This run uses the IHP SG13G2 PDK with a modified .lib file. The gates' delay, capacitance and power values were changed, so the results differ from those of the original IHP SG13G2. The other PDK files (.lef, .gds, wire RC) are unchanged.

`src/rtl/sdram_frame_sched.sv`:
```
// SDRAM burst scheduler: round-robin write/read bursts over one req/ack pair, per-frame read restart.
// Define SDRAM_SCHED_DBUF_EN for ping-pong frame buffering; default build is single-shot capture.
module sdram_frame_sched #(
   parameter int ADDR_W     = 24,
   parameter int COL_BITS   = 9,
   parameter int ROW_BITS   = 13,
   parameter int BUF_BIT    = 22,
   parameter int FRAME_ROWS = 128,
   parameter int LVL_W      = 11,
   parameter int WR_LVL_MIN = 512,
   parameter int RD_LVL_MAX = 512
) (
   input  logic              clk_i,
   input  logic              rst_i,
   input  logic              frame_start_i,
   input  logic [LVL_W-1:0]  wr_fifo_used_i,
   input  logic [LVL_W-1:0]  rd_fifo_used_i,
   output logic              wr_sdram_req_o,
   input  logic              wr_sdram_ack_i,
   output logic [ADDR_W-1:0] wr_sdram_add_o,
   output logic              rd_sdram_req_o,
   input  logic              rd_sdram_ack_i,
   output logic [ADDR_W-1:0] rd_sdram_add_o,
   output logic              frame_valid_o,
   output logic              wr_frame_done_o,
   output logic              rd_late_o
);

   typedef enum logic [1:0] {IDLE, WR_BUSY, RD_BUSY} state_t;

   localparam logic [ROW_BITS:0]  ROWS_END = (ROW_BITS+1)'(FRAME_ROWS);
   localparam logic [LVL_W-1:0]   WR_MIN   = LVL_W'(WR_LVL_MIN);
   localparam logic [LVL_W-1:0]   RD_MAX   = LVL_W'(RD_LVL_MAX);

   state_t            state;
   logic [ROW_BITS:0] wr_row;
   logic [ROW_BITS:0] rd_row;
   logic              wbuf;
   logic              rbuf;
   logic              last_done_buf;
   logic              restart_pend;
   logic              last_rd;

   logic              we;
   logic              re;
   logic              wr_ack;
   logic              rd_ack;
   logic [ROW_BITS:0] wr_row_inc;
   logic              wr_wrap;
   logic              restart_now;
   logic              done_buf;

   always_comb begin
      we = (wr_fifo_used_i >= WR_MIN);
`ifndef SDRAM_SCHED_DBUF_EN
      we = we && !frame_valid_o;
`endif
      re          = frame_valid_o && (rd_row < ROWS_END) &&
                    (rd_fifo_used_i <= RD_MAX) && !restart_pend;
      wr_ack      = (state == WR_BUSY) && wr_sdram_ack_i;
      rd_ack      = (state == RD_BUSY) && rd_sdram_ack_i;
      wr_row_inc  = wr_row + 1'b1;
      wr_wrap     = wr_ack && (wr_row_inc == ROWS_END);
      // a pending or arriving restart waits out an in-flight read burst
      restart_now = (restart_pend || frame_start_i) && ((state != RD_BUSY) || rd_ack);
      done_buf    = wr_wrap ? wbuf : last_done_buf;
   end

   always_comb begin
      wr_sdram_add_o                      = '0;
      wr_sdram_add_o[COL_BITS +: ROW_BITS] = wr_row[ROW_BITS-1:0];
      wr_sdram_add_o[BUF_BIT]             = wbuf;
      rd_sdram_add_o                      = '0;
      rd_sdram_add_o[COL_BITS +: ROW_BITS] = rd_row[ROW_BITS-1:0];
      rd_sdram_add_o[BUF_BIT]             = rbuf;
   end

   always_ff @(posedge clk_i or posedge rst_i) begin
      if (rst_i) begin
         state           <= IDLE;
         wr_row          <= '0;
         rd_row          <= '0;
         wbuf            <= 1'b0;
         rbuf            <= 1'b0;
         last_done_buf   <= 1'b0;
         restart_pend    <= 1'b0;
         last_rd         <= 1'b1;
         wr_sdram_req_o  <= 1'b0;
         rd_sdram_req_o  <= 1'b0;
         frame_valid_o   <= 1'b0;
         wr_frame_done_o <= 1'b0;
         rd_late_o       <= 1'b0;
      end else begin
         wr_frame_done_o <= 1'b0;
         rd_late_o       <= frame_start_i && frame_valid_o && (rd_row < ROWS_END);
         if (frame_start_i)
            restart_pend <= 1'b1;

         case (state)
            IDLE: begin
               if (we && (!re || last_rd)) begin
                  state          <= WR_BUSY;
                  wr_sdram_req_o <= 1'b1;
               end else if (re) begin
                  state          <= RD_BUSY;
                  rd_sdram_req_o <= 1'b1;
               end
            end
            WR_BUSY: begin
               if (wr_ack) begin
                  state          <= IDLE;
                  wr_sdram_req_o <= 1'b0;
                  last_rd        <= 1'b0;
                  if (wr_wrap) begin
                     wr_row          <= '0;
                     wr_frame_done_o <= 1'b1;
                     frame_valid_o   <= 1'b1;
                     last_done_buf   <= wbuf;
`ifdef SDRAM_SCHED_DBUF_EN
                     wbuf            <= ~wbuf;
`endif
                  end else begin
                     wr_row <= wr_row_inc;
                  end
               end
            end
            RD_BUSY: begin
               // rd_row saturates at FRAME_ROWS; only a restart rewinds it
               if (rd_ack) begin
                  state          <= IDLE;
                  rd_sdram_req_o <= 1'b0;
                  last_rd        <= 1'b1;
                  rd_row         <= rd_row + 1'b1;
               end
            end
            default: state <= IDLE;
         endcase

         if (restart_now) begin
            rd_row       <= '0;
            rbuf         <= done_buf;
            restart_pend <= 1'b0;
         end
      end
   end

endmodule

```
`config.mk`:
```
export PLATFORM = ihp-sg13g2
export DESIGN_NAME = sdram_frame_sched
export DESIGN_NICKNAME = d
export VERILOG_FILES = /design/src/rtl/sdram_frame_sched.sv
export SDC_FILE = /design/constraint.sdc
export NUM_CORES = 1
export LEC_CHECK = 0
export ABC_AREA = 0
export BUFFER_PORTS_ARGS = -buffer_cell sg13g2_buf_2
export CAP_MARGIN = 0
export CELL_PAD_IN_SITES_DETAIL_PLACEMENT = 0
export CELL_PAD_IN_SITES_GLOBAL_PLACEMENT = 1
export CORE_UTILIZATION = 43
export CTS_BUF_LIST = sg13g2_buf_8
export DETAILED_ROUTE_END_ITERATION = 12
export LIB_FILES = /design/modified/sg13g2_stdcell_typ_1p20V_25C.lib
export PLACE_DENSITY_LB_ADDON = 0.1
export REMOVE_ABC_BUFFERS = 1
export SETUP_SLACK_MARGIN = 0.15
export SYNTH_ARGS = -nofsm -noshare
export SYNTH_HDL_FRONTEND = slang
export SYNTH_SLANG_ARGS = --single-unit
```
`constraint.sdc`:
```
create_clock -name clk_i -period 1.66 [get_ports clk_i]
set_clock_uncertainty 0.05 [all_clocks]
set_input_delay 0.083 -clock clk_i [delete_from_list [all_inputs] [get_ports clk_i]]
set_output_delay 0.083 -clock clk_i [all_outputs]
set_load 0.005 [all_outputs]
```
`ihp-sg13g2_excerpts/config.mk`:
```
# Some lines of ihp-sg13g2/config.mk
# The design's config.mk overrides what is set with ?=.
export DONT_USE_CELLS += \
sg13g2_lgcp_1 \
sg13g2_sighold \
sg13g2_slgcp_1 \
sg13g2_dfrbp_2
export MIN_ROUTING_LAYER    ?= Metal2
export MAX_ROUTING_LAYER    ?= Metal5
```
`ihp-sg13g2_excerpts/tech.lef`:
```
# Some lines of ihp-sg13g2/lef/sg13g2_tech.lef
LAYER Metal1
  TYPE ROUTING ;
  DIRECTION HORIZONTAL ;
  PITCH 0.42 ;
  WIDTH 0.16 ;
END Metal1
LAYER Metal2
  TYPE ROUTING ;
  DIRECTION VERTICAL ;
  PITCH 0.48 ;
  WIDTH 0.20 ;
END Metal2
LAYER Metal3
  TYPE ROUTING ;
  DIRECTION HORIZONTAL ;
  PITCH 0.42 ;
  WIDTH 0.20 ;
END Metal3
LAYER Metal4
  TYPE ROUTING ;
  DIRECTION VERTICAL ;
  PITCH 0.48 ;
  WIDTH 0.20 ;
END Metal4
LAYER Metal5
  TYPE ROUTING ;
  DIRECTION HORIZONTAL ;
  PITCH 0.42 ;
  WIDTH 0.20 ;
END Metal5
# Some lines of ihp-sg13g2/lef/sg13g2_stdcell.lef
SITE CoreSite
  CLASS CORE ;
  SIZE 0.48 BY 3.78 ;
END CoreSite
```
`ihp-sg13g2_excerpts/setRC.tcl`:
```
# Some lines of ihp-sg13g2/setRC.tcl
# kohm/um and pF/um, for estimates until the routed wires are extracted.
set_layer_rc -layer Metal2 -resistance 2.53519E-03 -capacitance 1.69121E-04
set_layer_rc -layer Metal3 -resistance 1.54329E-03 -capacitance 1.82832E-04
set_layer_rc -layer Metal4 -resistance 6.31424E-04 -capacitance 1.66454E-04
set_layer_rc -layer Metal5 -resistance 6.84051E-04 -capacitance 8.57431E-05
set_wire_rc -signal -resistance 2.07259E-03 -capacitance 1.73072E-04
set_wire_rc -clock -resistance 2.48603E-03 -capacitance 1.44812E-04
```
`ihp-sg13g2_excerpts/modified/cells.lib`:
```
/* Modified .lib (not the original IHP SG13G2 values) */
/* An excerpt, not the whole library; the values are the modified ones that the flow read. Cells:
   for some kinds of gate, the type with the most total area after synthesis of the first run. It
   also covers part of the worst setup path after layout of the first run. Delay tables are given
   for some arcs of that path, cut to the rows and columns near its slews and loads. Further tables
   are examples, with their first few index points only. Other cells, attributes and tables are
   omitted. */
/* /design/modified/sg13g2_stdcell_typ_1p20V_25C.lib (modified) */
library (sg13g2_stdcell_typ_1p20V_25C) {
  delay_model : table_lookup;
  capacitive_load_unit (1,pf);
  leakage_power_unit : "1pW";
  time_unit : "1ns";
  voltage_unit : "1V";
  input_threshold_pct_fall : 50;
  input_threshold_pct_rise : 50;
  nom_voltage : 1.2;
  output_threshold_pct_fall : 50;
  output_threshold_pct_rise : 50;
  slew_lower_threshold_pct_fall : 20;
  slew_lower_threshold_pct_rise : 20;
  slew_upper_threshold_pct_fall : 80;
  slew_upper_threshold_pct_rise : 80;
  power_lut_template (POWER_7x7ds1) {
    variable_1 : input_transition_time;
    variable_2 : total_output_net_capacitance;
  }
  lu_table_template (TIMING_DELAY_7x7ds1) {
    variable_1 : input_net_transition;
    variable_2 : total_output_net_capacitance;
  }
  power_lut_template (passive_POWER_7x1ds1) {
    variable_1 : input_transition_time;
  }
  cell (sg13g2_a21oi_1) {
    area : 9.072;
    cell_leakage_power : 93.8711;
    pin (Y) {
      direction : "output";
      function : "!((A1*A2)+B1)";
      timing () {
        related_pin : "A1";
        timing_sense : negative_unate;
        timing_type : combinational;
        cell_rise (TIMING_DELAY_7x7ds1) {
          index_1 ("0.0186, 0.0966");
          index_2 ("0.039, 0.0648, 0.108");
          values ( \
            "0.317108, 0.492821, 0.786288", \
            "0.35591, 0.531912, 0.826068" \
          );
        }
      }
    }
    pin (A1) {
      direction : "input";
      capacitance : 0.00331531;
    }
    pin (A2) {
      direction : "input";
      capacitance : 0.00335444;
    }
    pin (B1) {
      direction : "input";
      capacitance : 0.00316612;
    }
  }
  cell (sg13g2_and4_1) {
    area : 14.5152;
    cell_leakage_power : 218.749;
    pin (X) {
      direction : "output";
      function : "(A*B*C*D)";
      timing () {
        related_pin : "A";
        timing_sense : positive_unate;
        timing_type : combinational;
        cell_rise (TIMING_DELAY_7x7ds1) {
          index_1 ("0.0186, 0.0966");
          index_2 ("0.001, 0.0234");
          values ( \
            "0.0955777, 0.165186", \
            "0.120842, 0.191027" \
          );
        }
      }
    }
    pin (A) {
      direction : "input";
      capacitance : 0.00279633;
    }
    pin (B) {
      direction : "input";
      capacitance : 0.00294503;
    }
    pin (C) {
      direction : "input";
      capacitance : 0.0029396;
    }
    pin (D) {
      direction : "input";
      capacitance : 0.002949;
    }
  }
  cell (sg13g2_buf_1) {
    area : 7.2576;
    cell_leakage_power : 127.968;
    pin (X) {
      direction : "output";
      function : "A";
      timing () {
        related_pin : "A";
        timing_sense : positive_unate;
        timing_type : combinational;
        cell_rise (TIMING_DELAY_7x7ds1) {
          index_1 ("0.3294, 0.6408");
          index_2 ("0.0234, 0.039");
          values ( \
            "0.235137, 0.285576", \
            "0.288849, 0.338856" \
          );
        }
      }
      internal_power () {
        related_pin : "A";
        rise_power (POWER_7x7ds1) {
          index_1 ("0.0186, 0.0966, 0.174");
          index_2 ("0.001, 0.0234, 0.039");
          values ( \
            "0.00914307, 0.00979907, 0.00978222", \
            "0.00870888, 0.00924658, 0.00936946", \
            "0.00876966, 0.00916411, 0.0091779" \
          );
        }
      }
    }
    pin (A) {
      direction : "input";
      capacitance : 0.00205968;
    }
  }
  cell (sg13g2_buf_2) {
    area : 9.072;
    pin (X) {
      direction : "output";
      function : "A";
      timing () {
        related_pin : "A";
        timing_sense : positive_unate;
        timing_type : combinational;
        cell_rise (TIMING_DELAY_7x7ds1) {
          index_1 ("0.0186, 0.0966");
          index_2 ("0.001, 0.0468");
          values ( \
            "0.0650392, 0.146394", \
            "0.10847, 0.191079" \
          );
        }
      }
    }
    pin (A) {
      direction : "input";
      capacitance : 0.00238353;
    }
  }
  cell (sg13g2_dfrbpq_1) {
    area : 48.9888;
    cell_leakage_power : 786.195;
    pin (Q) {
      direction : "output";
      function : "IQ";
      timing () {
        related_pin : "CLK";
        timing_sense : non_unate;
        timing_type : rising_edge;
        cell_rise (TIMING_DELAY_7x7ds1) {
          index_1 ("0.0186, 0.0966, 0.174");
          index_2 ("0.001, 0.0234, 0.039");
          values ( \
            "0.154749, 0.21934, 0.262223", \
            "0.191944, 0.257105, 0.300103", \
            "0.217356, 0.282398, 0.325384" \
          );
        }
      }
    }
    pin (CLK) {
      direction : "input";
      capacitance : 0.00324053;
      internal_power () {
        rise_power (passive_POWER_7x1ds1) {
          index_1 ("0.0186, 0.0966, 0.174");
          values ( \
            "0.0131457, 0.012686, 0.0127174" \
          );
        }
      }
    }
    pin (D) {
      direction : "input";
      capacitance : 0.00166096;
    }
    pin (RESET_B) {
      direction : "input";
      capacitance : 0.00595139;
    }
    ff (IQ,IQN) {
      clear : "RESET_B'";
      clocked_on : "CLK";
      next_state : "D";
    }
  }
  cell (sg13g2_dlygate4sd3_1) {
    area : 16.3296;
    pin (X) {
      direction : "output";
      function : "A";
      timing () {
        related_pin : "A";
        timing_sense : positive_unate;
        timing_type : combinational;
        cell_rise (TIMING_DELAY_7x7ds1) {
          index_1 ("0.0186, 0.0966");
          index_2 ("0.001, 0.0234");
          values ( \
            "0.400259, 0.490628", \
            "0.447376, 0.537789" \
          );
        }
      }
    }
    pin (A) {
      direction : "input";
      capacitance : 0.00136659;
    }
  }
  cell (sg13g2_inv_1) {
    area : 5.4432;
    cell_leakage_power : 80.6441;
    pin (Y) {
      direction : "output";
      function : "!(A)";
      timing () {
        related_pin : "A";
        timing_sense : negative_unate;
        timing_type : combinational;
        cell_fall (TIMING_DELAY_7x7ds1) {
          index_1 ("0.0186, 0.0966, 0.174");
          index_2 ("0.001, 0.0234");
          values ( \
            "0.015907, 0.0577186", \
            "0.0317474, 0.09428", \
            "0.0403254, 0.121516" \
          );
        }
      }
    }
    pin (A) {
      direction : "input";
      capacitance : 0.00318287;
    }
  }
  cell (sg13g2_mux2_1) {
    area : 18.144;
    cell_leakage_power : 248.802;
    pin (X) {
      direction : "output";
      function : "(!S*A0)+(S*A1)";
      timing () {
        related_pin : "A0";
        timing_sense : positive_unate;
        timing_type : combinational;
        cell_rise (TIMING_DELAY_7x7ds1) {
          index_1 ("0.0186, 0.0966, 0.174");
          index_2 ("0.001, 0.0234");
          values ( \
            "0.0637652, 0.120764", \
            "0.0924288, 0.149696", \
            "0.111934, 0.169922" \
          );
        }
      }
    }
    pin (A0) {
      direction : "input";
      capacitance : 0.00336447;
    }
    pin (A1) {
      direction : "input";
      capacitance : 0.00349038;
    }
    pin (S) {
      direction : "input";
      capacitance : 0.00611088;
    }
  }
  cell (sg13g2_nand3_1) {
    area : 9.072;
    cell_leakage_power : 122.931;
    pin (Y) {
      direction : "output";
      function : "!(A*B*C)";
      timing () {
        related_pin : "A";
        timing_sense : negative_unate;
        timing_type : combinational;
        cell_rise (TIMING_DELAY_7x7ds1) {
          index_1 ("0.0186, 0.0966");
          index_2 ("0.001, 0.0234");
          values ( \
            "0.019214, 0.0670404", \
            "0.0369707, 0.099276" \
          );
        }
      }
    }
    pin (A) {
      direction : "input";
      capacitance : 0.00354212;
    }
    pin (B) {
      direction : "input";
      capacitance : 0.00370167;
    }
    pin (C) {
      direction : "input";
      capacitance : 0.00366438;
    }
  }
  cell (sg13g2_nor2_1) {
    area : 7.2576;
    cell_leakage_power : 70.485;
    pin (Y) {
      direction : "output";
      function : "!(A+B)";
      timing () {
        related_pin : "A";
        timing_sense : negative_unate;
        timing_type : combinational;
        cell_fall (TIMING_DELAY_7x7ds1) {
          index_1 ("0.0966, 0.174");
          index_2 ("0.001, 0.0234, 0.039");
          values ( \
            "0.0385775, 0.0924352, 0.120318", \
            "0.0498847, 0.118984, 0.151538" \
          );
        }
      }
    }
    pin (A) {
      direction : "input";
      capacitance : 0.00297987;
    }
    pin (B) {
      direction : "input";
      capacitance : 0.00286068;
    }
  }
  cell (sg13g2_o21ai_1) {
    area : 9.072;
    cell_leakage_power : 124.107;
    pin (Y) {
      direction : "output";
      function : "!((A1+A2)*B1)";
      timing () {
        related_pin : "A1";
        timing_sense : negative_unate;
        timing_type : combinational;
        cell_rise (TIMING_DELAY_7x7ds1) {
          index_1 ("0.0186, 0.0966");
          index_2 ("0.001, 0.0234, 0.039");
          values ( \
            "0.0447838, 0.14983, 0.221759", \
            "0.0638834, 0.171541, 0.24366" \
          );
        }
      }
    }
    pin (A1) {
      direction : "input";
      capacitance : 0.00340527;
    }
    pin (A2) {
      direction : "input";
      capacitance : 0.00337401;
    }
    pin (B1) {
      direction : "input";
      capacitance : 0.00324173;
    }
  }
  cell (sg13g2_or4_2) {
    area : 16.3296;
    cell_leakage_power : 193.897;
    pin (X) {
      direction : "output";
      function : "(A+B+C+D)";
      timing () {
        related_pin : "A";
        timing_sense : positive_unate;
        timing_type : combinational;
        cell_rise (TIMING_DELAY_7x7ds1) {
          index_1 ("0.0186, 0.0966");
          index_2 ("0.001, 0.0468, 0.078");
          values ( \
            "0.0769378, 0.151804, 0.195716", \
            "0.121868, 0.196981, 0.240857" \
          );
        }
      }
    }
    pin (A) {
      direction : "input";
      capacitance : 0.0032099;
    }
    pin (B) {
      direction : "input";
      capacitance : 0.00311891;
    }
    pin (C) {
      direction : "input";
      capacitance : 0.00307938;
    }
    pin (D) {
      direction : "input";
      capacitance : 0.00297257;
    }
  }
  cell (sg13g2_tielo) {
    area : 7.2576;
    cell_leakage_power : 42.8075;
    pin (L_LO) {
      direction : "output";
      function : "0";
    }
  }
  cell (sg13g2_xor2_1) {
    area : 14.5152;
    cell_leakage_power : 134.916;
    pin (X) {
      direction : "output";
      function : "(A^B)";
      timing () {
        related_pin : "A";
        timing_sense : non_unate;
        timing_type : combinational;
        cell_rise (TIMING_DELAY_7x7ds1) {
          index_1 ("0.0186, 0.0966, 0.174");
          index_2 ("0.001, 0.0234");
          values ( \
            "0.0616625, 0.2002", \
            "0.0917066, 0.234955", \
            "0.110093, 0.264212" \
          );
        }
      }
      internal_power () {
        related_pin : "B";
        rise_power (POWER_7x7ds1) {
          index_1 ("0.0186, 0.0966");
          index_2 ("0.001, 0.0234, 0.039");
          values ( \
            "0.00779263, 0.00733346, 0.00709608", \
            "0.00702842, 0.00696754, 0.00681416" \
          );
        }
      }
    }
    pin (A) {
      direction : "input";
      capacitance : 0.00764121;
    }
    pin (B) {
      direction : "input";
      capacitance : 0.00683036;
    }
  }
}
```
The following results are with the modified .lib, not the original.
# ---- Yosys cells after proc, flatten, opt, wreduce, memory -nomap -nowiden
# Cells that the tools add are included.
dict set report classes {
  n_eq_ne 10
  n_lt_le_gt_ge 3
  n_reduce_logical 31
  add_sub_neg 2
  muxes 24
}
# cell n
set op_table {}
lappend op_table {{two-way mux 14 bit} 4}
lappend op_table {{adder 14 x 1 -> 14 bit, second input constant} 2}
lappend op_table {{== test 14 x 8 -> 1 bit, second input constant} 1}
lappend op_table {{< comparator 14 x 8 -> 1 bit, second input constant} 1}
lappend op_table {{two-way mux 1 bit} 12}
lappend op_table {{!= test 2 bit, second input constant} 6}
lappend op_table {{AND reduction 3 bit} 4}
lappend op_table {{nonzero test 2 bit} 6}
lappend op_table {{>= comparator 11 x 10 -> 1 bit, second input constant} 1}
lappend op_table {{<= comparator 11 x 10 -> 1 bit, second input constant} 1}
lappend op_table {{logical AND 1 bit} 11}
lappend op_table {{two-way mux 2 bit} 4}
lappend op_table {{case mux 1 bit (2 select lines)} 3}
lappend op_table {{case mux 2 bit (3 select lines)} 1}
lappend op_table {{AND reduction 2 bit} 2}
lappend op_table {{AND reduction 4 bit} 1}
lappend op_table {{zero test 1 bit} 3}
lappend op_table {{logical OR 1 bit} 3}
lappend op_table {{!= test 3 bit, second input constant} 1}
lappend op_table {{== test 2 x 1 -> 1 bit, second input constant} 1}
lappend op_table {{== test 2 bit, second input constant} 1}
lappend op_table {{zero test 2 bit} 1}
dict set report totals {
  word_cells 82
  ff_bits 39
  out_inout_bits 53
}

# ---- Logic depth before layout (Yosys ltp)
# Gate-level depths: netlist of the first run.
dict set report depth {
  word_depth 9
  ltp_mapped 7
}

# ---- Worst setup path before layout of the first run
# No wires, ideal clock.
dict set report synth_timing {
  path_kind {register -> register}
  startpoint {register state[1]}
  endpoint {register wr_row[11]}
  slack_ps 583
  setup_time_ps 123
  n_path_buf 1
  t_arrival_ps 904
  stages_incl_launch_ff 7
  path_cell_list {dfrbpq_1 -> buf_8 -> nand3b_1 -> nor4_2 -> and2_2 -> nand3_1 -> xnor2_1}
}
dict set report synth_between {
  elab_chain_len 4
}
# item line_no
set synth_lines {}
lappend synth_lines {{start: declaration} 35} ;# state_t state;
lappend synth_lines {{start signal: assignment} 80} ;# state <= IDLE;
lappend synth_lines {{start signal: assignment} 102} ;# state <= WR_BUSY;
lappend synth_lines {{start signal: assignment} 105} ;# state <= RD_BUSY;
lappend synth_lines {{== test 2 x 1 -> 1 bit *} {60, 99}}
lappend synth_lines {{logical AND 1 bit} 60} ;# wr_ack = (state == WR_BUSY) && wr_sdram_ack_i;
lappend synth_lines {{logical AND 1 bit} 63} ;# wr_wrap = wr_ack && (wr_row_inc == ROWS_END);
lappend synth_lines {{two-way mux 14 bit} 114} ;# if (wr_wrap) begin
lappend synth_lines {{end signal: assignment} 123} ;# wr_row <= wr_row_inc;
lappend synth_lines {{end: declaration} 36} ;# logic [ROW_BITS:0] wr_row;
# Every way passes the cells marked *; elsewhere a longest branch is shown, timed or not.
# A chain may end at the register's enable or synchronous reset.

# ---- Worst setup path after layout of the first run
dict set report layout_timing {
  startpoint {input port rd_sdram_ack_i}
  endpoint {register rd_row[5]}
}
dict set report layout_between {
  elab_chain_len 5
}
# item line_no
set layout_lines {}
lappend layout_lines {{start: declaration} 22} ;# input logic rd_sdram_ack_i,
lappend layout_lines {{logical AND 1 bit *} 61} ;# rd_ack = (state == RD_BUSY) && rd_sdram_ack_i;
lappend layout_lines {{logical OR 1 bit} 65} ;# restart_now = (restart_pend || frame_start_i) && ((state != RD_BUSY) || rd_ack);
lappend layout_lines {{logical AND 1 bit} 65}
lappend layout_lines {{nonzero test 2 bit (no line)} -}
lappend layout_lines {{AND reduction 2 bit (no line)} -}
lappend layout_lines {{end signal: assignment} 133} ;# rd_row <= rd_row + 1'b1;
lappend layout_lines {{end: declaration} 37} ;# logic [ROW_BITS:0] rd_row;
# Marks and branches as above.

# ---- Use of the excerpt's cells after synthesis of the first run
# cell_type n total_area_um2
set synth_cell_usage {}
lappend synth_cell_usage {dfrbpq_1 38 1861.6}
lappend synth_cell_usage {buf_1 49 355.6}
lappend synth_cell_usage {xor2_1 13 188.7}
lappend synth_cell_usage {nand3_1 17 154.2}
lappend synth_cell_usage {nor2_1 18 130.6}
lappend synth_cell_usage {o21ai_1 9 81.6}
lappend synth_cell_usage {mux2_1 4 72.6}
lappend synth_cell_usage {a21oi_1 6 54.4}
lappend synth_cell_usage {inv_1 10 54.4}
lappend synth_cell_usage {and4_1 2 29.0}
lappend synth_cell_usage {buf_2 2 18.1}
lappend synth_cell_usage {or4_2 1 16.3}
lappend synth_cell_usage {tielo 1 7.3}
lappend synth_cell_usage {{types not in the excerpt (17)} 62 678.5}
lappend synth_cell_usage {total 232 3703.1}

# ---- Worst setup path after layout of the first run, arc by arc
# Loads are pin plus wire capacitance. Wire resistance can move a delay away from a plain table lookup.
dict set report layout_launch {
  path_kind {input -> register}
  input_arrival_ns 0.0830
}
# cell_type arc edge_in_out wire_delay_in_ns in_slew_ns fanout load_pF cell_delay_ns
set layout_arcs {}
lappend layout_arcs {dlygate4sd3_1 {A to X} {rise to rise} 0.0000 0.0000 1 0.0039 0.4006}
lappend layout_arcs {buf_2 {A to X} {rise to rise} 0.0000 0.0435 4 0.0161 0.1058}
lappend layout_arcs {inv_1 {A to Y} {rise to fall} 0.0001 0.0507 4 0.0185 0.0616}
lappend layout_arcs {a21oi_1 {A1 to Y} {fall to rise} 0.0001 0.0548 7 0.0418 0.3533}
lappend layout_arcs {buf_1 {A to X} {rise to rise} 0.0011 0.4265 6 0.0247 0.2559}
lappend layout_arcs {nor2_1 {A to Y} {rise to fall} 0.0001 0.1270 1 0.0036 0.0499}
dict set report layout_capture {
  t_arrival_ns 1.3117
  required_ns 1.6934
  slack_ns 0.3818
}

The following results are with the modified .lib, not the original.
==> impl_results.html, run 1 <==
<table>
<tr><th>Metric</th><th>Value</th></tr>
<tr><th colspan="2">Run status</th></tr>
<tr><td>Outcome</td><td>finished clean</td></tr>
<tr><th colspan="2">STA</th></tr>
<tr><td>Total count of max-transition violations in the final report</td><td>0</td></tr>
<tr><td>Final hold slack</td><td>0.006818 ns</td></tr>
<tr><td>Post-route worst setup slack</td><td>0.3817 ns</td></tr>
<tr><td>Count of final setup violators</td><td>0</td></tr>
<tr><td>Endpoints failing hold</td><td>0</td></tr>
<tr><td>Max Fclk</td><td>782.3 MHz</td></tr>
<tr><td>Crit path time final</td><td>1.278 ns</td></tr>
<tr><td>Setup TNS</td><td>0 ns</td></tr>
<tr><td>Number of max-fanout violations in the final report</td><td>0</td></tr>
<tr><td>Setup repair after global routing missed its margin</td><td>no</td></tr>
<tr><td>Slew @ Worst Pin</td><td>0.4266 ns</td></tr>
<tr><td>Final worst-path cycle share</td><td>0.7700</td></tr>
<tr><td>Relative slew slack</td><td>0.8299</td></tr>
<tr><th colspan="2">Synthesis</th></tr>
<tr><td>Count leader, synth</td><td>sg13g2_buf_1</td></tr>
<tr><td>Main synth FF type</td><td>sg13g2_dfrbpq_1</td></tr>
<tr><td>Most common library cells after synthesis</td><td>sg13g2_buf_1, sg13g2_dfrbpq_1, sg13g2_nor2_1</td></tr>
<tr><td>Synth Cell Area</td><td>0.003703 mm^2</td></tr>
<tr><td>Number of distinct standard cells referenced by the synthesized netlist</td><td>30</td></tr>
<tr><td>Main combinational cell family by area after synthesis</td><td>simple AND/OR/NAND/NOR gates</td></tr>
<tr><td>Synthesized-area fraction occupied by ao, oa, aoi and oai cells</td><td>0.04604</td></tr>
<tr><td>Syn Area/Cell</td><td>15.96 um^2</td></tr>
<tr><td>Top post-synthesis cells by area</td><td>sg13g2_dfrbpq_1, sg13g2_buf_1, sg13g2_xor2_1</td></tr>
<tr><td>Biggest area consumer among synthesized cells</td><td>sg13g2_dfrbpq_1</td></tr>
<tr><td>Gate count of the mapped netlist</td><td>232</td></tr>
<tr><td>Fraction of synthesized area in multiplexers</td><td>0.01960</td></tr>
<tr><td>Register area share after synthesis</td><td>0.5027</td></tr>
<tr><td>Area share of the largest cell type after synthesis</td><td>0.5027</td></tr>
<tr><td>Fraction of synthesized cell area in xor and xnor cells</td><td>0.08623</td></tr>
<tr><td>Post-synthesis register bit count</td><td>38</td></tr>
<tr><td>Total number of yosys warnings</td><td>1</td></tr>
<tr><td>Simple-gate area share of the yosys netlist</td><td>0.2215</td></tr>
<tr><th colspan="2">Floorplan</th></tr>
<tr><td>DIE AREA</td><td>0.01633 mm^2</td></tr>
<tr><td>Area of the core</td><td>0.008361 mm^2</td></tr>
<tr><td>Initial core utilization</td><td>0.4429</td></tr>
<tr><td>Tap Cells</td><td>0</td></tr>
<tr><td>Total I/O pin count</td><td>80</td></tr>
<tr><td>Number of rows in the core area</td><td>24</td></tr>
<tr><td>Die extent in x</td><td>127.8 um</td></tr>
<tr><td>Die boundary height</td><td>127.8 um</td></tr>
<tr><th colspan="2">Power and ir drop</th></tr>
<tr><td>LEAKAGE</td><td>0.2304 uW</td></tr>
<tr><td>Maximum vdd drop</td><td>0.004620 V</td></tr>
<tr><td>Pwr Density</td><td>604.7 mW/mm^2</td></tr>
<tr><td>Power consumption</td><td>2540 uW</td></tr>
<tr><th colspan="2">Flow run</th></tr>
<tr><td>Max Cap Violations</td><td>0</td></tr>
<tr><th colspan="2">Clocking</th></tr>
<tr><td>CTS tree</td><td>done</td></tr>
<tr><td>Clock buffer count from CTS</td><td>9</td></tr>
<tr><td>Resized Gates After CTS</td><td>0</td></tr>
<tr><td>Longest Clk Path Bufs</td><td>2</td></tr>
<tr><td>CTS H-tree depth</td><td>3</td></tr>
<tr><td>Clock edge transition at the registers on the reported setup and hold paths</td><td>0.03 ns</td></tr>
<tr><td>Number of buffers inserted by post-CTS setup repair</td><td>0</td></tr>
<tr><td>Sink count of the clock tree</td><td>38</td></tr>
<tr><td>CTS Root Buffer Type</td><td>sg13g2_buf_8</td></tr>
<tr><td>Worst-skew pair later-pin latency</td><td>0.20 ns</td></tr>
<tr><td>Hold Buf Count CTS</td><td>1</td></tr>
<tr><th colspan="2">Routing</th></tr>
<tr><td>Initial DRC count</td><td>60</td></tr>
<tr><td>Via count</td><td>1463</td></tr>
<tr><td>Drt pass-1 iters</td><td>2</td></tr>
<tr><td>Number of nets still failing antenna checks after routing</td><td>0</td></tr>
<tr><td>Per-cell via count in the routed design</td><td>5.419</td></tr>
<tr><td>Final routed wire length divided by cell count</td><td>23.50 um</td></tr>
<tr><td>Remaining design rule violation count</td><td>0</td></tr>
<tr><td>Total wirelength of the detailed-routed design</td><td>6344 um</td></tr>
<tr><th colspan="2">Placed design</th></tr>
<tr><td>Pre-CTS WS</td><td>0.4226 ns</td></tr>
<tr><td>Total placed instance area</td><td>0.003961 mm^2</td></tr>
<tr><td>Final HPWL DP</td><td>5052 um</td></tr>
<tr><td>Port Buf Inserts</td><td>49</td></tr>
<tr><td>GPL Wtd Cong</td><td>0.5641</td></tr>
<tr><th colspan="2">Global route</th></tr>
<tr><td>Overall Global Routing Usage</td><td>0.05812</td></tr>
<tr><td>Number of antenna violations at the first check in global routing</td><td>0</td></tr>
<tr><td>Global-route wire length before repair</td><td>10400 um</td></tr>
<tr><td>Total congestion overflow after global routing</td><td>0</td></tr>
<tr><td>Pin count of the biggest net entering global routing</td><td>9</td></tr>
<tr><td>Number of global-route vias before repair</td><td>1650</td></tr>
<tr><th colspan="2">Finish</th></tr>
<tr><td>Fraction of layout cells with a size suffix above 1</td><td>0.2333</td></tr>
<tr><td>Number of inserted filler cells in the final layout</td><td>508</td></tr>
<tr><td>Final nets</td><td>297</td></tr>
<tr><td>Syn-to-layout area delta</td><td>13.42%</td></tr>
<tr><td>Number of antenna cells inserted</td><td>0</td></tr>
<tr><td>Finished Cell Area</td><td>0.004200 mm^2</td></tr>
<tr><th colspan="2">Critical path</th></tr>
<tr><td>Arrival time at the worst endpoint</td><td>1.31 ns</td></tr>
<tr><td>FF-to-FF End</td><td>rd_row[9]$_DFFE_PP0P_</td></tr>
<tr><td>Worst EP required</td><td>1.69 ns</td></tr>
<tr><td>Highest net fanout along the worst path</td><td>7</td></tr>
<tr><td>Crit Reg-Reg Startpoint</td><td>state[1]$_DFFE_PP0P_</td></tr>
<tr><td>Startpoint type of the worst setup path</td><td>primary input</td></tr>
<tr><td>Type of the setup path with the least slack</td><td>primary input to flop</td></tr>
<tr><td>Flop2flop setup slack</td><td>0.41 ns</td></tr>
<tr><td>Endpoint kind of the worst setup timing path</td><td>flop</td></tr>
<tr><td>Number of cells traversed by the worst register-to-register path</td><td>6</td></tr>
<tr><th colspan="2">Min path</th></tr>
<tr><td>Min-Delay Startpoint</td><td>frame_start_i</td></tr>
<tr><td>Hold/Removal Path Class</td><td>primary input to flop</td></tr>
<tr><td>Worst Hold Endpoint</td><td>rd_late_o$_DFF_PP0_</td></tr>
<tr><td>Hold Crit Depth</td><td>2</td></tr>
</table>
==> final cells by class <==
cell class	count	area, um^2	area share
clock buffers	9	212.3	0.05054
clock inverters	2	10.89	0.002592
inverters	10	54.43	0.01296
multi-input cells	131	1383	0.3292
flip-flops and latches	38	1862	0.4432
tie cells	21	152.4	0.03629
repair buffers	59	526.2	0.1253
==> worst max path at each step <==
stage / from / endpoint / slack (ns) / depth (start not counted)
finish: rd_sdram_ack_i / rd_row[5]$_DFFE_PP0P_ / 0.38 / 6
global route: rd_sdram_ack_i / rd_row[4]$_DFFE_PP0P_ / 0.24 / 6
CTS: rd_sdram_ack_i / rd_row[5]$_DFFE_PP0P_ / 0.37 / 6
detailed placement: state[1]$_DFFE_PP0P_ / rd_row[9]$_DFFE_PP0P_ / 0.42 / 6
global placement: state[1]$_DFFE_PP0P_ / rd_row[5]$_DFFE_PP0P_ / 0.41 / 6
floorplan: state[1]$_DFFE_PP0P_ / rd_row[10]$_DFFE_PP0P_ / 0.62 / 5
==> kinds of logic (layout without fill, tap and decap cells) <==
| kind of cell | count (synthesis) | after routing |
|---|---|---|
| AND/OR/NAND/NOR | 87 | 87 |
| buffers and inverters | 62 | 80 |
| flip-flops | 38 | 38 |
| XOR/XNOR | 22 | 22 |
| AO/OA/AOI/OAI | 18 | 18 |
| multiplexers | 4 | 4 |
| other | 1 | 21 |
==> cell usage in the layout (no fill, tap or decap), drive strengths merged, types with 8 or more instances in the layout <==
master / instances
buf: 67
dfrbpq: 38
tielo: 21
nor2: 18
nand3: 17
nand2: 13
xor2: 13
inv: 12
xnor2: 9
o21ai: 9
nor3: 8
nor4: 8
==> flip-flops by register name, summed over array words and instances, names as in the netlist <==
name             count
rd_row              14
wr_row              14
state                2
frame_valid_o        1
last_done_buf        1
rbuf                 1
rd_late_o            1
rd_sdram_req_o       1
restart_pend         1
wr_frame_done_o      1
wr_sdram_req_o       1
==> power by group <==
group          internal, uW  total, uW  switching (uW)
combinational          68.0        131            62.9
clock                   640        893             253
sequential             1500       1520            16.8
total                  2210       2540             333
==> critical path: stages <==
cell and delay, ns:
sg13g2_dlygate4sd3_1 0.40, sg13g2_buf_2 0.11, sg13g2_inv_1 0.06, sg13g2_a21oi_1 0.35
sg13g2_buf_1 0.26, sg13g2_nor2_1 0.05
==> per-layer routing <==
metal   wire, um  GRT usage
Metal2      3407     0.1407
Metal3      2901    0.09667
Metal4        35          0
Metal5         0          0
==> metrics by stage <==
| stage | util | instances |
|---|---|---|
| floorplan | - | 200 |
| global placement | 0.4737 | 258 |
| detailed placement | 0.4737 | 258 |
| CTS | 0.5024 | 270 |
| global route | 0.5024 | 270 |
| finish | 0.5024 | 270 |
Note: power is estimated with default switching activity, not from simulation.
==> run 2: changes to the inputs <==
- CORE_UTILIZATION: 43 -> 40
- clock period: 1.66 -> 1.25 ns (I/O delays scaled with it)
The following results are with the modified .lib, not the original.
==> run 2 against run 1 <==
  * Global-route usage is 0.45 points lower
  * Die area is 5.4% higher
  * Clock power is 33% higher
  * Count of clock-buffer cells in the layout stayed put
  * Sequential share of layout area is 1.6 points lower
  * Combinational power is 56% higher
  * Critical path depth stayed put
  * Via count is 3.1% higher
  * Wire length is 3.4% higher
  * Largest cell class unchanged
==> impl_results.html, run 2 (synthesis results as in run 1) <==
<table>
<tr><th>Metric</th><th>Value</th></tr>
<tr><th colspan="2">Critical path</th></tr>
<tr><td>Critical-path cell with the highest stage delay</td><td>sg13g2_dfrbpq_2</td></tr>
<tr><td>Startpoint type of the worst setup path</td><td>flop</td></tr>
<tr><td>Type of the setup path with the least slack</td><td>flop to flop</td></tr>
<tr><td>Stage delay of the slowest cell on the critical path</td><td>0.20 ns (-0.20 ns)</td></tr>
<tr><td>Highest net fanout along the worst path</td><td>6 (-1)</td></tr>
<tr><td>Arrival time at the worst endpoint</td><td>1.09 ns (-0.22 ns)</td></tr>
<tr><td>Worst EP required</td><td>1.29 ns (-0.40 ns)</td></tr>
<tr><td>Sum of buffers and inverters on the critical path</td><td>1 (-3)</td></tr>
<tr><td>Largest delay contributor family on the critical path</td><td>simple AND/OR/NAND/NOR gates</td></tr>
<tr><td>Ordered list of cells on the worst path</td><td>nand3b_1 -&gt; buf_1 -&gt; or4_1 -&gt; nand2b_1 -&gt; and2_2 -&gt; mux2_1</td></tr>
<tr><td>Endpoint kind of the worst setup timing path</td><td>flop</td></tr>
<tr><th colspan="2">Floorplan</th></tr>
<tr><td>Die extent in x</td><td>131.2 um (+2.7%)</td></tr>
<tr><td>Tap Cells</td><td>0 (unchanged)</td></tr>
<tr><td>Number of rows in the core area</td><td>25 (+4.2%)</td></tr>
<tr><td>DIE AREA</td><td>0.01722 mm^2 (+5.4%)</td></tr>
<tr><td>Initial core utilization</td><td>0.4103 (-0.03267)</td></tr>
<tr><td>Area of the core</td><td>0.009027 mm^2 (+8.0%)</td></tr>
<tr><td>Total I/O pin count</td><td>80 (unchanged)</td></tr>
<tr><td>Die boundary height</td><td>131.2 um (+2.7%)</td></tr>
<tr><th colspan="2">Global route</th></tr>
<tr><td>Overall Global Routing Usage</td><td>0.05366 (-0.004462)</td></tr>
<tr><td>Global-route wire length before repair</td><td>10270 um (-1.3%)</td></tr>
<tr><td>Total congestion overflow after global routing</td><td>0 (unchanged)</td></tr>
<tr><td>Pin count of the biggest net entering global routing</td><td>9 (unchanged)</td></tr>
<tr><td>Number of global-route vias before repair</td><td>1609 (-2.5%)</td></tr>
<tr><td>Number of antenna violations at the first check in global routing</td><td>0 (unchanged)</td></tr>
<tr><th colspan="2">STA</th></tr>
<tr><td>Slew @ Worst Pin</td><td>0.3066 ns (-0.1200 ns)</td></tr>
<tr><td>Setup repair after global routing missed its margin</td><td>yes</td></tr>
<tr><td>Count of final setup violators</td><td>0 (unchanged)</td></tr>
<tr><td>Crit path time final</td><td>1.050 ns</td></tr>
<tr><td>Endpoints failing hold</td><td>0 (unchanged)</td></tr>
<tr><td>Max Fclk</td><td>952.3 MHz</td></tr>
<tr><td>Final worst-path cycle share</td><td>0.8401</td></tr>
<tr><td>Final hold slack</td><td>0.02751 ns (+0.02069 ns)</td></tr>
<tr><td>Relative slew slack</td><td>0.8777 (+0.04785)</td></tr>
<tr><td>Setup TNS</td><td>0 ns (unchanged)</td></tr>
<tr><td>Number of max-fanout violations in the final report</td><td>0 (unchanged)</td></tr>
<tr><td>Total count of max-transition violations in the final report</td><td>0 (unchanged)</td></tr>
<tr><th colspan="2">Placed design</th></tr>
<tr><td>GPL Wtd Cong</td><td>0.5610 (-0.55%)</td></tr>
<tr><td>Final HPWL DP</td><td>5187 um (+2.7%)</td></tr>
<tr><td>Port Buf Inserts</td><td>49 (unchanged)</td></tr>
<tr><th colspan="2">Finish</th></tr>
<tr><td>Largest registers</td><td>rd_row: 14 flops, wr_row: 14 flops, state: 2 flops</td></tr>
<tr><td>Fraction of layout cells with a size suffix above 1</td><td>0.2439 (+0.01057)</td></tr>
<tr><td>Number of antenna cells inserted</td><td>0 (unchanged)</td></tr>
<tr><td>Commonest cells after routing, fill and taps aside</td><td>sg13g2_buf_2, sg13g2_dfrbpq_1, sg13g2_buf_1</td></tr>
<tr><td>Final nets</td><td>314 (+5.7%)</td></tr>
<tr><td>Number of inserted filler cells in the final layout</td><td>546 (+7.5%)</td></tr>
<tr><td>Fraction of the core area covered by cells at the end of the flow</td><td>0.4840 (-0.01837)</td></tr>
<tr><td>Syn-to-layout area delta</td><td>17.98%</td></tr>
<tr><td>Most frequent standard cell in the layout excluding fill and tap cells</td><td>sg13g2_buf_2</td></tr>
<tr><th colspan="2">Routing</th></tr>
<tr><td>Remaining design rule violation count</td><td>0 (unchanged)</td></tr>
<tr><td>Total wirelength of the detailed-routed design</td><td>6557 um (+3.4%)</td></tr>
<tr><td>Via count</td><td>1508 (+3.1%)</td></tr>
<tr><td>Final routed wire length divided by cell count</td><td>22.85 um (-2.8%)</td></tr>
<tr><td>Drt pass-1 iters</td><td>4 (+2)</td></tr>
<tr><td>Initial DRC count</td><td>40 (-33%)</td></tr>
<tr><td>Number of nets still failing antenna checks after routing</td><td>0 (unchanged)</td></tr>
<tr><td>Per-cell via count in the routed design</td><td>5.254 (-3.0%)</td></tr>
<tr><th colspan="2">Clocking</th></tr>
<tr><td>Clock buffer count from CTS</td><td>9 (unchanged)</td></tr>
<tr><td>CTS H-tree depth</td><td>3 (unchanged)</td></tr>
<tr><td>Sink count of the clock tree</td><td>38 (unchanged)</td></tr>
<tr><td>Worst-skew pair later-pin latency</td><td>0.20 ns (about the same)</td></tr>
<tr><td>CTS Root Buffer Type</td><td>sg13g2_buf_8</td></tr>
<tr><td>Longest Clk Path Bufs</td><td>2 (unchanged)</td></tr>
<tr><td>Clock edge transition at the registers on the reported setup and hold paths</td><td>0.03 ns (about the same)</td></tr>
<tr><td>CTS tree</td><td>done</td></tr>
<tr><th colspan="2">Min path</th></tr>
<tr><td>Hold/Removal Path Class</td><td>primary input to flop</td></tr>
<tr><th colspan="2">Power and ir drop</th></tr>
<tr><td>Maximum vdd drop</td><td>0.007755 V (+68%)</td></tr>
<tr><td>LEAKAGE</td><td>0.2577 uW (+12%)</td></tr>
<tr><td>Pwr Density</td><td>777.6 mW/mm^2 (+29%)</td></tr>
<tr><th colspan="2">Flow run</th></tr>
<tr><td>Max Cap Violations</td><td>0 (unchanged)</td></tr>
<tr><th colspan="2">Run status</th></tr>
<tr><td>Outcome</td><td>finished clean</td></tr>
</table>
[run 2: cell count changes in the layout (fill, tap and decap cells not counted), sizes merged]
| cell | previous run | this run |
|---|---|---|
| dlygate4sd3 | 1 | 2 |
| buf | 67 | 83 |
[run 2: layout make-up]
cell class	instances	area (um^2)	area share
Sequential cell	38	1867	0.4273
Multi-Input combinational cell	131	1390	0.3181
Timing Repair Buffer	76	682.2	0.1561
Clock buffer	9	212.3	0.04859
Tie cell	21	152.4	0.03488
Inverter	10	54.43	0.01246
Clock inverter	2	10.89	0.002492
[run 2: repair_timing]
item | 4_1_cts | 5_1_grt
hold buffers | 2 | 0
cloned | 0 | 0
hold endpoints to repair | 2 | 0
setup endpoints to repair | 3 | 17
setup buffers | 1 | 7
resized for setup | 1 | 5
pin swaps | 0 | 5
[run 2: power by group]
group | internal (uW) | switching, uW
Clock | 850 | 336
Sequential | 1990 | 15.9
Combinational | 110 | 93.5
Total | 2950 | 445
[run 2: path summary, 6_finish.rpt]
path	startpoint	endpoint	slack, ns	cells after the start
min	wr_sdram_ack_i	state[0]$_DFFE_PP0P_	0.03	3
min in group asynchronous	rst_i	rd_row[2]$_DFFE_PP0P_	0.12	2
min reg2reg	last_done_buf$_DFFE_PP0P_	last_done_buf$_DFFE_PP0P_	0.22	1
max reg2reg	state[1]$_DFFE_PP0P_	rbuf$_DFFE_PP0P_	0.20	6
max	state[1]$_DFFE_PP0P_	rbuf$_DFFE_PP0P_	0.20	6
max in group asynchronous	rst_i	wr_row[5]$_DFFE_PP0P_	0.64	3
[run 2: worst min-delay path, delay by kind of cell]
family | cells | cell delay (ns)
multiplexers | 1 | 0.08
AND/OR/NAND/NOR | 1 | 0.02
buffers and inverters | 1 | 0.08
[run 2: per-layer routing]
metal	GRT usage	up-vias	routed length (um)	share of wire
Metal3	0.08954	6	3082	0.47
Metal5	0	-	0	0
Metal4	0.001097	0	42	0.0064
Metal1	-	850	-	-
Metal2	0.1289	652	3433	0.52
[run 2: through the flow]
stage	setup WS [ns]	total power (uW)	std cells	cell area [um^2]
2_1_floorplan	0.2054	2120	200	3451
5_1_grt	0.1166	3492	287	4369
4_1_cts	0.1231	3406	280	4298
6_report	0.1999	3397	287	4369
3_5_place_dp	0.1086	2213	266	4026
3_3_place_gp	0.1268	2214	266	4026
==> run 3: changes to the inputs <==
- CORE_UTILIZATION: 40 -> 36
- clock period: 1.25 -> 0.9 ns (I/O delays scaled with it)
The following results are with the modified .lib, not the original.
==> run 3 against run 2 <==
  * The run now ends with negative setup slack unresolved
  * Critical path depth fell by 1
  * Utilization rose by 6.6 points
  * Worst hold slack improved by 0.012 ns
  * Wire length rose by 14%
  * Final area rose by 25%
  * Critical endpoint is now wr_row[7]$_DFFE_PP0P_
==> impl_results.html, run 3 (synthesis results as in run 1) <==
<table>
<tr><th>Metric</th><th>Value</th></tr>
<tr><th colspan="2">Global route</th></tr>
<tr><td>Global-route wire length before repair</td><td>11570 um (+13%)</td></tr>
<tr><td>Pin count of the biggest net entering global routing</td><td>9 (unchanged)</td></tr>
<tr><td>Number of global-route vias before repair</td><td>1826 (+13%)</td></tr>
<tr><td>Overall Global Routing Usage</td><td>0.05644 (+0.002790)</td></tr>
<tr><td>Number of antenna violations at the first check in global routing</td><td>0 (unchanged)</td></tr>
<tr><td>Total congestion overflow after global routing</td><td>0 (unchanged)</td></tr>
<tr><th colspan="2">Critical path</th></tr>
<tr><td>Worst EP required</td><td>0.93 ns (-0.36 ns)</td></tr>
<tr><td>Crit Reg-Reg Startpoint</td><td>wr_row[1]$_DFFE_PP0P_</td></tr>
<tr><td>Type of the setup path with the least slack</td><td>flop to flop</td></tr>
<tr><td>Startpoint type of the worst setup path</td><td>flop</td></tr>
<tr><td>Highest net fanout along the worst path</td><td>3 (-3)</td></tr>
<tr><td>Beginning of the critical path</td><td>wr_row[1]$_DFFE_PP0P_</td></tr>
<tr><td>Arrival time at the worst endpoint</td><td>1.04 ns (-0.05 ns)</td></tr>
<tr><td>Endpoint kind of the worst setup timing path</td><td>flop</td></tr>
<tr><th colspan="2">Routing</th></tr>
<tr><td>Initial DRC count</td><td>85 (+110%)</td></tr>
<tr><td>Metal3 wire length</td><td>2972 um (-3.6%)</td></tr>
<tr><td>Via count</td><td>1750 (+16%)</td></tr>
<tr><td>Per-cell via count in the routed design</td><td>4.848 (-7.7%)</td></tr>
<tr><td>Sum of Metal4 wire segment lengths after detailed routing</td><td>81 um (+93%)</td></tr>
<tr><td>Total wirelength of the detailed-routed design</td><td>7490 um (+14%)</td></tr>
<tr><td>Drt pass-1 iters</td><td>4 (unchanged)</td></tr>
<tr><td>Remaining design rule violation count</td><td>0 (unchanged)</td></tr>
<tr><td>Wire length on Metal2</td><td>4436 um (+29%)</td></tr>
<tr><td>Final routed wire length divided by cell count</td><td>20.75 um (-9.2%)</td></tr>
<tr><td>Number of nets still failing antenna checks after routing</td><td>0 (unchanged)</td></tr>
<tr><th colspan="2">Power and ir drop</th></tr>
<tr><td>Maximum vdd drop</td><td>0.007938 V (+2.4%)</td></tr>
<tr><td>Pwr Density</td><td>892.4 mW/mm^2 (+15%)</td></tr>
<tr><td>LEAKAGE</td><td>0.2769 uW (+7.5%)</td></tr>
<tr><th colspan="2">STA</th></tr>
<tr><td>Relative slew slack</td><td>0.9383 (+0.06063)</td></tr>
<tr><td>Setup repair after global routing missed its margin</td><td>yes</td></tr>
<tr><td>Max Fclk</td><td>996.1 MHz (+4.6%)</td></tr>
<tr><td>Number of max-fanout violations in the final report</td><td>0 (unchanged)</td></tr>
<tr><td>Total count of max-transition violations in the final report</td><td>0 (unchanged)</td></tr>
<tr><td>Slew @ Worst Pin</td><td>0.1546 ns (-0.1520 ns)</td></tr>
<tr><td>Final worst-path cycle share</td><td>1.115 (+0.2754)</td></tr>
<tr><td>Count of final setup violators</td><td>25 (+25)</td></tr>
<tr><td>Post-route worst setup slack</td><td>-0.1039 ns (-0.3038 ns)</td></tr>
<tr><td>Endpoints failing hold</td><td>0 (unchanged)</td></tr>
<tr><td>Crit path time final</td><td>1.004 ns (-0.04615 ns)</td></tr>
<tr><th colspan="2">Finish</th></tr>
<tr><td>Syn-to-layout area delta</td><td>47.13%</td></tr>
<tr><td>Most frequent standard cell in the layout excluding fill and tap cells</td><td>sg13g2_buf_2</td></tr>
<tr><td>Number of antenna cells inserted</td><td>0 (unchanged)</td></tr>
<tr><td>Final nets</td><td>388 (+24%)</td></tr>
<tr><td>Fraction of layout cells with a size suffix above 1</td><td>0.3989 (+0.1550)</td></tr>
<tr><td>Largest registers</td><td>rd_row: 14 flops, wr_row: 14 flops, state: 2 flops</td></tr>
<tr><td>Number of inserted filler cells in the final layout</td><td>551 (+0.92%)</td></tr>
<tr><td>Commonest cells after routing, fill and taps aside</td><td>sg13g2_buf_2, sg13g2_buf_1, sg13g2_buf_8</td></tr>
<tr><td>Final Non-Filler Cells</td><td>361 (+26%)</td></tr>
<tr><th colspan="2">Placed design</th></tr>
<tr><td>Placed Cells</td><td>317 (+19%)</td></tr>
<tr><td>Final HPWL DP</td><td>5654 um (+9.0%)</td></tr>
<tr><td>Port Buf Inserts</td><td>49 (unchanged)</td></tr>
<tr><td>GPL Wtd Cong</td><td>0.4906 (-13%)</td></tr>
<tr><td>Pre-CTS WS</td><td>-0.1454 ns (-0.2540 ns)</td></tr>
<tr><th colspan="2">Floorplan</th></tr>
<tr><td>Area of the core</td><td>0.009907 mm^2 (+9.7%)</td></tr>
<tr><td>Die boundary height</td><td>136.4 um (+4.0%)</td></tr>
<tr><td>Total I/O pin count</td><td>80 (unchanged)</td></tr>
<tr><td>Tap Cells</td><td>0 (unchanged)</td></tr>
<tr><td>Die extent in x</td><td>136.4 um (+4.0%)</td></tr>
<tr><td>Number of rows in the core area</td><td>26 (+4.0%)</td></tr>
<tr><td>Initial core utilization</td><td>0.3738 (-0.03644)</td></tr>
<tr><td>DIE AREA</td><td>0.01861 mm^2 (+8.1%)</td></tr>
<tr><th colspan="2">Clocking</th></tr>
<tr><td>CTS H-tree depth</td><td>3 (unchanged)</td></tr>
<tr><td>CTS tree</td><td>done</td></tr>
<tr><td>Worst-skew pair later-pin latency</td><td>0.20 ns (about the same)</td></tr>
<tr><td>Clock buffer count from CTS</td><td>9 (unchanged)</td></tr>
<tr><td>CTS Root Buffer Type</td><td>sg13g2_buf_8</td></tr>
<tr><td>Sink count of the clock tree</td><td>38 (unchanged)</td></tr>
<tr><td>Clock edge transition at the registers on the reported setup and hold paths</td><td>0.03 ns (about the same)</td></tr>
<tr><td>Longest Clk Path Bufs</td><td>2 (unchanged)</td></tr>
<tr><th colspan="2">Run status</th></tr>
<tr><td>Outcome</td><td>finished with violations</td></tr>
<tr><td>Violations in the final reports</td><td>negative setup slack</td></tr>
<tr><th colspan="2">Min path</th></tr>
<tr><td>Hold/Removal Path Class</td><td>primary input to flop</td></tr>
<tr><td>Min-Delay Startpoint</td><td>rd_fifo_used_i[9]</td></tr>
<tr><th colspan="2">Flow run</th></tr>
<tr><td>Max Cap Violations</td><td>0 (unchanged)</td></tr>
</table>
-- run 3: changes by cell type in the layout (fill, tap and decap cells not counted), moves of 8 or more --
cell | previous run | this run
sg13g2_buf_1 | 23 | 54
sg13g2_buf_2 | 49 | 68
sg13g2_dfrbpq_1 | 35 | 27
sg13g2_buf_8 | 10 | 30
sg13g2_dfrbpq_2 | 3 | 11
-- run 3: final cells by class --
type                       count  area [um^2]  area share
multi-input combinational    131         1526      0.2801
sequential                    38         1882      0.3453
inverter                      10        56.25     0.01032
clock buffer                   9        212.3     0.03896
clock inverter                 2        10.89    0.001998
tie                           21        152.4     0.02797
timing repair buffer         150         1609      0.2954
-- run 3: where the power goes --
part | internal, uW | switching (uW)
Clock | 1180 | 467
Combinational | 270 | 158
Sequential | 2770 | 17.6
-- run 3: worst max-delay path, stage by stage, from the launching register on --
cell and delay, ns:
sg13g2_dfrbpq_1 0.21, sg13g2_nand3_1 0.11, sg13g2_or4_1 0.25, sg13g2_buf_8 0.11, sg13g2_nor3_2 0.07, sg13g2_a21o_1 0.09
-- run 3: per-stage QoR --
| step | area [um^2] | power, uW | hold slack [ns] | utilization | setup TNS, ns |
|---|---|---|---|---|---|
| after floorplan | 3451 | 2945 | 0.04728 | - | -1.828 |
| after global placement | 4443 | 3121 | 0.1541 | 0.4485 | -1.878 |
| after detailed placement | 4443 | 3120 | 0.1550 | 0.4485 | -2.300 |
| after CTS | 4993 | 4810 | 0.01711 | 0.5040 | -1.001 |
| after global routing | 5449 | 5003 | 0.06359 | 0.5500 | -3.018 |
| final | 5449 | 4862 | 0.03955 | 0.5500 | -1.031 |
-- run 3: what timing repair did --
action,4_1_cts,5_1_grt
setup buffers,16,15
hold buffers,2,0
setup endpoints to repair,50,57
hold endpoints to repair,2,0
pin swaps,31,23
resized for setup,42,50
-- run 3: final timing paths --
check,cells after the start,endpoint,slack [ns]
setup / recovery,5,wr_row[7]$_DFFE_PP0P_,-0.10
hold / removal,4,rd_sdram_req_o$_DFFE_PP0P_,0.04
setup reg to reg,5,wr_row[7]$_DFFE_PP0P_,-0.10
hold reg to reg,2,wr_sdram_req_o$_DFFE_PP0P_,0.23
max in group asynchronous,3,rd_row[9]$_DFFE_PP0P_,0.44
min in group asynchronous,2,state[0]$_DFFE_PP0P_,0.10
-- run 3: layer usage --
metal,GRT usage,part of all wire
Metal5,0,0
Metal4,0,0.011
Metal3,0.08462,0.40
Metal2,0.1485,0.59
